==> config.mk <==
export PLATFORM = ihp-sg13g2
export DESIGN_NAME = accumulator_n_flat
export DESIGN_NICKNAME = d
export VERILOG_FILES = /design/src/rtl/accumulator_n_if.sv /design/src/rtl/accumulator_n.sv /design/src/flat_wrapper.sv
export SDC_FILE = /design/constraint.sdc
export NUM_CORES = 1
export LEC_CHECK = 0
export ABC_AREA = 1
export ABC_CLOCK_PERIOD_IN_PS = 2550
export BUFFER_PORTS_ARGS = -buffer_cell sg13g2_buf_1
export CAP_MARGIN = 20
export CORE_MARGIN = 24
export CORE_UTILIZATION = 25
export CTS_CLUSTER_DIAMETER = 30
export DETAILED_ROUTE_END_ITERATION = 10
export SYNTH_ARGS = -nofsm -noshare
export SYNTH_HDL_FRONTEND = slang
export SYNTH_SLANG_ARGS = --single-unit
==> constraint.sdc <==
create_clock -name clk -period 2.55 [get_ports clk]
set_input_delay 0 -clock clk [delete_from_list [all_inputs] [get_ports clk]]
set_output_delay 0 -clock clk [all_outputs]
set_load 0.02 [all_outputs]
==> src/rtl/accumulator_n_if.sv <==
// Handshake bundle for accumulator_n: operand stream in, packet result out.
interface accumulator_n_if #(
  parameter int unsigned N     = 32,
  parameter int unsigned CNT_W = 8
);
  logic             in_valid;
  logic             in_ready;
  logic [N-1:0]     in_data;
  logic             in_last;
  logic             out_valid;
  logic             out_ready;
  logic [N-1:0]     out_sum;
  logic             out_carry;
  logic             out_overflow;
  logic [CNT_W-1:0] out_count;

  // Producer of operands / consumer of results
  modport master (
    output in_valid, in_data, in_last, out_ready,
    input  in_ready, out_valid, out_sum, out_carry, out_overflow, out_count
  );

  // The accumulator itself
  modport slave (
    input  in_valid, in_data, in_last, out_ready,
    output in_ready, out_valid, out_sum, out_carry, out_overflow, out_count
  );
endinterface

==> src/rtl/accumulator_n.sv <==
// Streaming packet accumulator built around the adder_n combinational add core.
// Sums each packet into a register, tracks sticky carry/overflow and a saturating
// beat count, then holds the result on the output handshake until it is taken.

// Combinational N-bit adder with carry in/out.
module adder_n #(
  parameter int unsigned N = 32
) (
  input  logic [N-1:0] i_a,
  input  logic [N-1:0] i_b,
  input  logic         i_c_in,
  output logic [N-1:0] o_sum,
  output logic         o_c_out
);
  // One extra bit on top of the operands captures the carry out
  assign {o_c_out, o_sum} = {1'b0, i_a} + {1'b0, i_b} + {{N{1'b0}}, i_c_in};
endmodule

module accumulator_n #(
  parameter int unsigned N     = 32,
  parameter int unsigned CNT_W = 8
) (
  input  logic               clk,
  input  logic               rst,
  accumulator_n_if.slave     bus
);

  typedef enum logic {StAccum, StHold} state_e;

  state_e           r_state;
  logic [N-1:0]     r_acc;
  logic             r_carry;
  logic             r_ovf;
  logic [CNT_W-1:0] r_count;

  logic             w_accept;
  logic [N-1:0]     w_sum;
  logic             w_c_out;
  logic             w_ovf;

  adder_n #(.N(N)) u_adder (
    .i_a     (r_acc),
    .i_b     (bus.in_data),
    .i_c_in  (1'b0),
    .o_sum   (w_sum),
    .o_c_out (w_c_out)
  );

  // Signed overflow: operands agree in sign but the result does not
  assign w_ovf    = (r_acc[N-1] == bus.in_data[N-1]) && (w_sum[N-1] != r_acc[N-1]);
  assign w_accept = bus.in_valid && bus.in_ready;

  assign bus.in_ready     = (r_state == StAccum) && !rst;
  assign bus.out_valid    = (r_state == StHold);
  assign bus.out_sum      = r_acc;
  assign bus.out_carry    = r_carry;
  assign bus.out_overflow = r_ovf;
  assign bus.out_count    = r_count;

  // Packet FSM: accumulate beats in StAccum, present and wait for the consumer in StHold
  always_ff @(posedge clk) begin
    if (rst) begin
      r_state <= StAccum;
      r_acc   <= '0;
      r_carry <= 1'b0;
      r_ovf   <= 1'b0;
      r_count <= '0;
    end else begin
      unique case (r_state)
        StAccum: begin
          if (w_accept) begin
            r_acc   <= w_sum;
            r_carry <= r_carry | w_c_out;
            r_ovf   <= r_ovf | w_ovf;
            // Saturate rather than wrap so long packets never report a small count
            if (r_count != {CNT_W{1'b1}}) begin
              r_count <= r_count + CNT_W'(1);
            end
            if (bus.in_last) begin
              r_state <= StHold;
            end
          end
        end
        StHold: begin
          if (bus.out_ready) begin
            r_acc   <= '0;
            r_carry <= 1'b0;
            r_ovf   <= 1'b0;
            r_count <= '0;
            r_state <= StAccum;
          end
        end
      endcase
    end
  end

endmodule

==> src/flat_wrapper.sv <==
// flat-port wrapper written by rule: the top's interface ports become plain ports
module accumulator_n_flat 
#(
  parameter int unsigned N     = 32,
  parameter int unsigned CNT_W = 8
)
  (clk, rst, bus_in_valid, bus_in_data, bus_in_last, bus_out_ready, bus_in_ready, bus_out_valid, bus_out_sum, bus_out_carry, bus_out_overflow, bus_out_count);
  accumulator_n_if #(.N(N), .CNT_W(CNT_W)) bus_i ();
  input  logic clk;
  input  logic rst;
  input wire logic [$bits(bus_i.in_valid)-1:0] bus_in_valid;
  input wire logic [$bits(bus_i.in_data)-1:0] bus_in_data;
  input wire logic [$bits(bus_i.in_last)-1:0] bus_in_last;
  input wire logic [$bits(bus_i.out_ready)-1:0] bus_out_ready;
  output wire logic [$bits(bus_i.in_ready)-1:0] bus_in_ready;
  output wire logic [$bits(bus_i.out_valid)-1:0] bus_out_valid;
  output wire logic [$bits(bus_i.out_sum)-1:0] bus_out_sum;
  output wire logic [$bits(bus_i.out_carry)-1:0] bus_out_carry;
  output wire logic [$bits(bus_i.out_overflow)-1:0] bus_out_overflow;
  output wire logic [$bits(bus_i.out_count)-1:0] bus_out_count;
  assign bus_i.in_valid = bus_in_valid;
  assign bus_i.in_data = bus_in_data;
  assign bus_i.in_last = bus_in_last;
  assign bus_i.out_ready = bus_out_ready;
  assign bus_in_ready = bus_i.in_ready;
  assign bus_out_valid = bus_i.out_valid;
  assign bus_out_sum = bus_i.out_sum;
  assign bus_out_carry = bus_i.out_carry;
  assign bus_out_overflow = bus_i.out_overflow;
  assign bus_out_count = bus_i.out_count;
  accumulator_n #(.N(N), .CNT_W(CNT_W)) u_core (.clk(clk), .rst(rst), .bus(bus_i));
endmodule
# == Word level (Yosys, flattened, before mapping) ==
# Index checks and enable logic that the tools add are counted.
# op_classes
n_addsub,2
mul,0
div_mod_pow,0
magnitude_cmp,0
n_eq_ne,6
n_shift,0
muxes,16
bitwise,3
reduce_logical,6
# ops
op,n
32-bit 2-to-1 mux,2
32-bit case mux with 2 select lines,1
32-bit by 32-bit adder with 33-bit output,1
8-bit 2-to-1 mux,3
8-bit case mux with 2 select lines,1
"8-bit by 1-bit adder with 8-bit output, second input constant",1
"8-bit != test, second input constant",1
1-bit 2-to-1 mux,6
1-bit case mux with 2 select lines,3
"2-bit != test, second input constant",2
1-bit logical AND,3
3-bit AND reduction,1
"2-bit by 1-bit != test with 1-bit output, second input constant",1
1-bit bitwise OR,2
2-bit AND reduction,1
1-bit equality test,1
1-bit logical NOT,1
1-bit != test,1
1-bit NOT,1
# totals
reg_bits,43
latch_bits,0
ram_bits,0
romBits,0
n_memories,0

# == Depth between registers and ports, before layout ==
# Gate-level depths: netlist of run 1.
# logic_depth
ltp_word,6
mapped_depth,35
mapped_depth_nobuf,35

# == By module ==
# A second synthesis of run 1 with hierarchy kept.
# hier_totals
cells_unflattened,486
hier_area_um2,5904.6
# modules_own_cells
module,n_inst,cells_each,area_per_inst_um2,seq_area_each_um2
accumulator_n,1,191,3373.5,2106.5
adder_n,1,295,2531.1,0.0

# == Worst setup path before layout of run 1 ==
# Ideal clock, no wire load.
# synth_timing
kind,register -> register
startpoint,"register u_core.r_acc[0], in the netlist u_core.bus.out_sum[0]"
endpoint,"register u_core.r_carry, in the netlist u_core.bus.out_carry"
t_arrival_ns,2.417
slack_ns,0.009
path_stages_with_launch,35
path_buffers,0
period_less_slack_ns,2.541
path_cell_list,dfrbpq_1 nand2_2 o21ai_1 nand2_2 nand3_1 nand3_1 nand2_2 nand3_1 nand2_2 nand3_1 nand2_2 nand3_1 nand2_1 nand2b_2 nand2b_2 nand3_1 nand2_2 nand3_1 nand2_2 nand3_1 nand2_2 nand3_1 nand2_2 nand3_1 nand2_2 nand2_2 nand2_2 nand2_2 nand2_2 nand2_2 nand2_2 nand2_2 nand2_2 nand2_2 a21oi_2
# synth_between
elab_chain_cells,4
# synth_lines
item,line_no,text
"start, declared",accumulator_n.sv:31,logic [N-1:0] r_acc;
"start signal, assigned",accumulator_n.sv:72,r_acc <= w_sum;
32-bit by 32-bit adder with 33-bit output,accumulator_n.sv:16,"assign {o_c_out, o_sum} = {1'b0, i_a} + {1'b0, i_b} + {{N{1'b0}}, i_c_in};"
1-bit bitwise OR,accumulator_n.sv:73,r_carry <= r_carry | w_c_out;
1-bit 2-to-1 mux,accumulator_n.sv:71,if (w_accept) begin
1-bit case mux with 2 select lines,accumulator_n.sv:69,unique case (r_state)
"end signal, assigned",accumulator_n.sv:73,
"end, declared",accumulator_n.sv:32,logic r_carry;
# Every way passes these cells. The select of a mux whose other input is x is not followed.
# A chain may end at the register's enable or synchronous reset.

# == Final worst setup path of run 1 ==
# layout_timing
startpoint,"register u_core.r_acc[0], in the netlist u_core.bus.out_sum[0]"
endpoint,"register u_core.r_acc[3], in the netlist u_core.bus.out_sum[3]"
# layout_between
elab_chain_cells,3
# layout_lines
item,line_no
32-bit by 32-bit adder with 33-bit output,accumulator_n.sv:16
32-bit 2-to-1 mux,accumulator_n.sv:71
32-bit case mux with 2 select lines,accumulator_n.sv:69
# Every way passes these cells. The select of a mux whose other input is x is not followed.

==> results of run 1 <==
[metal layers]
| metal | part of all wire (%) | routed length [µm] |
|---|---|---|
| Metal2 | 54 | 7630 |
| Metal3 | 43 | 5980 |
| Metal4 | 2.9 | 405 |
| Metal5 | 0 | 0 |
[power breakdown]
group          internal, mW  total [mW]  switching (mW)
registers             0.957       0.975          0.0186
clock network         0.265       0.461           0.195
logic                 0.118       0.302           0.184
[area by class of cell]
cell class | instances | area (µm²) | share of cell area, %
clock buffers | 9 | 212 | 2.79
clock inverters | 5 | 27.2 | 0.358
inverters | 53 | 288 | 3.80
multi-input cells | 373 | 3300 | 43.4
flip-flops and latches | 43 | 2110 | 27.8
tie cells | 43 | 312 | 4.11
repair buffers | 184 | 1350 | 17.7
[synth_stat cells, drive strengths merged]
library cell    n
a21o            1
a21oi          67
a22oi           1
and2            2
buf            12
dfrbpq         43
inv            53
nand2         142
nand2b          3
nand3          29
nand3b         10
nor2           57
nor2b          10
nor3            6
o21ai          21
or2            15
tiehi           1
xnor2           6
xor2            3
[logic make-up after synthesis]
group                     after synthesis  synth area share [%]
buffers and inverters                  65                  6.86
and+or+nand+nor                       274                  39.6
AOI/OAI and AO/OA                      90                  14.4
DFF                                    43                  36.7
other                                   1                 0.126
xor gates and xnor gates                9                  2.28
[flip-flops by register name (all words and copies together) (netlist names)]
name	flops
u_core.bus.out_carry	1
u_core.bus.out_count	8
u_core.bus.out_overflow	1
u_core.bus.out_sum	32
u_core.bus.out_valid	1
[worst max path at each step]
stage,end,slack (ps)
finish,u_core.bus.out_sum[3]$_SDFFE_PP0P_,-120
global route,u_core.bus.out_sum[31]$_SDFFE_PP0P_,-350
CTS,u_core.bus.out_carry$_SDFFE_PP0P_,-30
detailed placement,u_core.bus.out_carry$_SDFFE_PP0P_,-60
global placement,u_core.bus.out_carry$_SDFFE_PP0P_,-20
floorplan,u_core.bus.out_carry$_SDFFE_PP0P_,9
[per-stage QoR]
stage               setup slack [ps]  power, mW  area (µm²)
floorplan                       9.20       1.17        6040
global placement               -16.3       1.26        6830
detailed placement             -60.9       1.26        6830
CTS                            -29.0       1.75        7590
global route                    -349       1.83        7600
finish                          -119       1.74        7600
[timing repair]
| item | in CTS | in global routing |
|---|---|---|
| setup buffers | 66 | 10 |
| endpoints found under the hold margin | 1 | 0 |
| resized for setup | 8 | 12 |
| pin swaps | 3 | 11 |
| endpoints found under the setup margin | 5 | 13 |
| hold buffers | 1 | 0 |
==> flow_metrics.tcl, run 1 <==
set metrics [dict create \
    netlist.area_leader.share_pct 36.7 \
    nFillCells 1534 \
    root_buffer "buf_8" \
    vias_per_cell 4.95 \
    fin_ws_ps -119 \
    grt_max_degree 9 \
    grt.busiest_layer "Metal2" \
    slew_headroom_pct 88.7 \
    cts_sinks 43 \
    yosys.area.top_type "dfrbpq_1" \
    syn2layout_area_growth_pct 32.4 \
    setup_viol 6 \
    startpoint_type "flop" \
    final_cell_mix "buf_1 (182), nand2_1 (103), a21oi_1 (62)" \
    coreArea_um2 22300 \
    syn-instance-count 482 \
    dp_hpwl_um 10700 \
    gp_congestion 0.517 \
    hold_start "rst" \
    cts_made_buffers 9 \
    post-route-util_pct 34.1 \
    cp.required_ps 2600 \
    dieArea_um2 39800 \
    vdd_drop_max_mv 3.43 \
    synth_warnings 1 \
    whs_path_depth 2 \
    violations "setup timing" \
    drv_cap 0 \
    fp.dieH_um 200 \
    synth.cell_area_um2 5740 \
    r2r_slack_ps -120 \
    critical_path.startpoint "u_core.bus.out_sum[0]$_SDFFE_PP0P_" \
    nWellTaps 0 \
    hold_viol_final 0 \
    worstHoldEndpoint "u_core.bus.out_sum[1]$_SDFFE_PP0P_" \
    cts_tree "built" \
    fin_cells 710 \
    crit_path_max_fanout 2 \
    arrival_ps 2720 \
    status "finished, violations left" \
    r2r-end "u_core.bus.out_sum[3]$_SDFFE_PP0P_" \
    insertion_delay_ps 180 \
    ant_nets 0 \
    grt_pass1_vias 3553 \
    path_buf_inv 27 \
    ys_ff_latch 43 \
    fin_nets 744 \
    grt_use_total_pct 4.95 \
    grtUsagemetal3_pct 7.70 \
    critical-path-top-delay-family "buffers and inverters" \
    finalCritPeriodShare_pct 105 \
    critPathMostFrequentCell "buf_1" \
    r2r-start "u_core.bus.out_sum[0]$_SDFFE_PP0P_" \
    cts_max_path_buffers 2 \
    endpoint_kind "flop" \
    drv_fanout 0 \
    crit_path_max_incr_delay_ps 190 \
    port_buffers 80 \
    yosys-top-cells-area "dfrbpq_1 (37%), nand2_1 (15%), a21oi_1 (10%)" \
    holdCritPathClass "input port to flop" \
    initialDrtViolationCount 111 \
    yosysUniqueCellTypes 25 \
    antenna_found_initial 0 \
    criticalPathCategory "flop to flop" \
    tns_ps -290 \
    drc 0 \
    hold-worst-slack_ps 9.49 \
    routed_wl_um 14000 \
    rsz0062_at_grt "true" \
    power.density_nw_per_um2 229 \
    io_pins 81 \
    h-tree-depth 3 \
    grt_use_metal4_pct 0.303 \
    die_x_um 200 \
    fin_crit_ps 2670 \
    cp_num_cells 34 \
    initial_core_util_pct 25.7 \
    core.rowCount 39 \
    final_common_cell "buf_1" \
    drive_above_1_share_pct 8.45 \
    clk_pin_slew_ps 30 \
    vias 3515 \
    slowest_stage "dfrbpq_2" \
    rr_worst_depth 34 \
    grt_overflow 0 \
    finalMaxSlewViolations 0 \
    leakagePower_nw 938 \
    grt_first_pass_wirelength_um 22100 \
    fmax_mhz 375 \
    detail_route.wl_per_cell_um 19.7 \
    metal2_usage_pct 12.3 \
    dp_cells 635 \
    ys_seq_area_share_pct 36.7 \
    dr.pass1.iters 4 \
    avgSynthCellArea_um2 11.9 \
    diodes 0 \
    finalClockSkew_ps 3.56 \
    worst_slew_pin_slew_ps 284 \
]
Note: power is estimated with default switching activity, not from simulation.
==> run 2: changes to the inputs <==
--- a/config.mk
+++ b/config.mk
@@ -13,6 +13,7 @@
 export CORE_UTILIZATION = 25
 export CTS_CLUSTER_DIAMETER = 30
 export DETAILED_ROUTE_END_ITERATION = 10
+export PLACE_DENSITY = 0.54
 export SYNTH_ARGS = -nofsm -noshare
 export SYNTH_HDL_FRONTEND = slang
 export SYNTH_SLANG_ARGS = --single-unit
==> flow_metrics.tcl, run 2 (synthesis gave the netlist of run 1 again) <==
set metrics [dict create \
    clkPwrFrac_pct 26.2 \
    grt_overflow 0 \
    drc 0 \
    initial_core_util_pct 25.7 \
    cts_sinks 43 \
    grt_first_pass_wirelength_um 23200 \
    fin_ws_ps -161 \
    antenna_found_initial 0 \
    grt_pass1_vias 3819 \
    arrival_ps 2760 \
    fmax_mhz 369 \
    slew_headroom_pct 88.6 \
    port_buffers 80 \
    vdd_drop_max_mv 4.01 \
    dieArea_um2 39800 \
    io_pins 81 \
    critical-path-top-delay-family "buffers and inverters" \
    p_seq_share_pct 55.4 \
    finalCritPeriodShare_pct 106 \
    tns_ps -523 \
    dp_hpwl_um 11300 \
    syn2layout_area_growth_pct 33.8 \
    die_x_um 200 \
    comb_power_share_pct 18.3 \
    fin_cells 719 \
    vias 3607 \
    cts_made_buffers 9 \
    p_total_mw 1.76 \
    insertion_delay_ps 180 \
    drive_above_1_share_pct 8.62 \
    routed_wl_um 14500 \
    worst_slew_pin_slew_ps 286 \
    slowest_stage "dfrbpq_2" \
    endpoint_kind "flop" \
    coreArea_um2 22300 \
    power_switching_mw 0.405 \
    leakagePower_nw 934 \
    path_buf_inv 19 \
    finalMaxSlewViolations 0 \
    criticalPathCategory "flop to flop" \
    critPathMostFrequentCell "buf_1" \
    crit_path_max_incr_delay_ps 190 \
    status "finished, violations left" \
    fin_crit_ps 2710 \
    detail_route.wl_per_cell_um 20.2 \
    final_cell_mix "buf_1 (186), nand2_1 (107), a21oi_1 (61)" \
    finalClockSkew_ps 4.40 \
    swShare_pct 23.0 \
    rsz0062_at_grt "true" \
    nWellTaps 0 \
    ant_nets 0 \
    crit_path_max_fanout 2 \
    holdCritPathClass "input port to flop" \
    largest_reg_flops 32 \
    preCtsSetupSlack_ps -77.2 \
    vias_per_cell 5.02 \
    regArea_um2 2110 \
    hold_viol_final 0 \
    drv_fanout 0 \
    drv_cap 0 \
    violations "setup timing" \
    nFillCells 1544 \
    h-tree-depth 3 \
    grt_max_degree 9 \
    power.density_nw_per_um2 229 \
    fin_nets 753 \
    dr.pass1.iters 4 \
    hold-worst-slack_ps 39.5 \
    cts_max_path_buffers 2 \
    gp_congestion 0.532 \
    grt_use_total_pct 5.09 \
    startpoint_type "flop" \
    p_int_mw 1.35 \
    core.rowCount 39 \
    clk_pin_slew_ps 30 \
    root_buffer "buf_8" \
    diodes 0 \
    cts_tree "built" \
    final_common_cell "buf_1" \
    setup_viol 8 \
    initialDrtViolationCount 133 \
    dp_cells 638 \
    fp.dieH_um 200 \
    multiInputGateArea_um2 3290 \
    cp.required_ps 2600 \
]
run 2: layout make-up:
class | count | area share, %
timing repair buffer | 193 | 18.7
sequential | 43 | 27.5
multi-input combinational | 373 | 42.9
inverter | 53 | 3.76
tie | 43 | 4.07
clock inverter | 5 | 0.355
clock buffer | 9 | 2.77
run 2: routing by layer:
layer   vias to the layer above  track usage, %  wire length (µm)
Metal1                     2000               -                 -
Metal3                       30            8.55              6720
Metal2                     1577            12.2              7630
Metal4                        0               0               157
Metal5                        -               0                 0
run 2: path summary, 6_finish.rpt:
kind	from	end	slack, ps	cells after the start
hold reg to reg	u_core.bus.out_count[2]$_SDFFE_PP0P_	u_core.bus.out_count[2]$_SDFFE_PP0P_	310	2
setup reg to reg	u_core.bus.out_sum[0]$_SDFFE_PP0P_	u_core.bus.out_sum[12]$_SDFFE_PP0P_	-160	34
hold / removal	bus_in_data[0]	u_core.bus.out_sum[0]$_SDFFE_PP0P_	40	3
setup / recovery	u_core.bus.out_sum[0]$_SDFFE_PP0P_	u_core.bus.out_sum[12]$_SDFFE_PP0P_	-160	34
run 2: power by group through the flow:
stage	Combinational, mW	Sequential (mW)	Clock, mW
floorplan	0.171	1.00	0
global route	0.368	0.979	0.514
finish	0.322	0.976	0.462
detailed placement	0.280	0.984	0
CTS	0.315	0.976	0.484
global placement	0.277	0.982	0
run 2: worst reg2reg max path, delay by kind of cell (launching register included):
kind	cells	stage delay (ps)
compound gates	2	210
flops	1	190
buf+inv	19	1220
simple gates	13	960
run 2: what timing repair did:
action	4_1_cts	5_1_grt
setup endpoints to repair	6	14
pin swaps	6	13
gates resized for setup	7	16
hold endpoints to repair	1	0
setup buffers	68	21
hold buffers	1	0
run 2: per-stage QoR:
stage | area, µm² | util (%)
after floorplan | 6040 | -
after global placement | 6850 | 30.7
after detailed placement | 6850 | 30.7
after CTS | 7620 | 34.2
after global routing | 7680 | 34.4
final | 7680 | 34.4
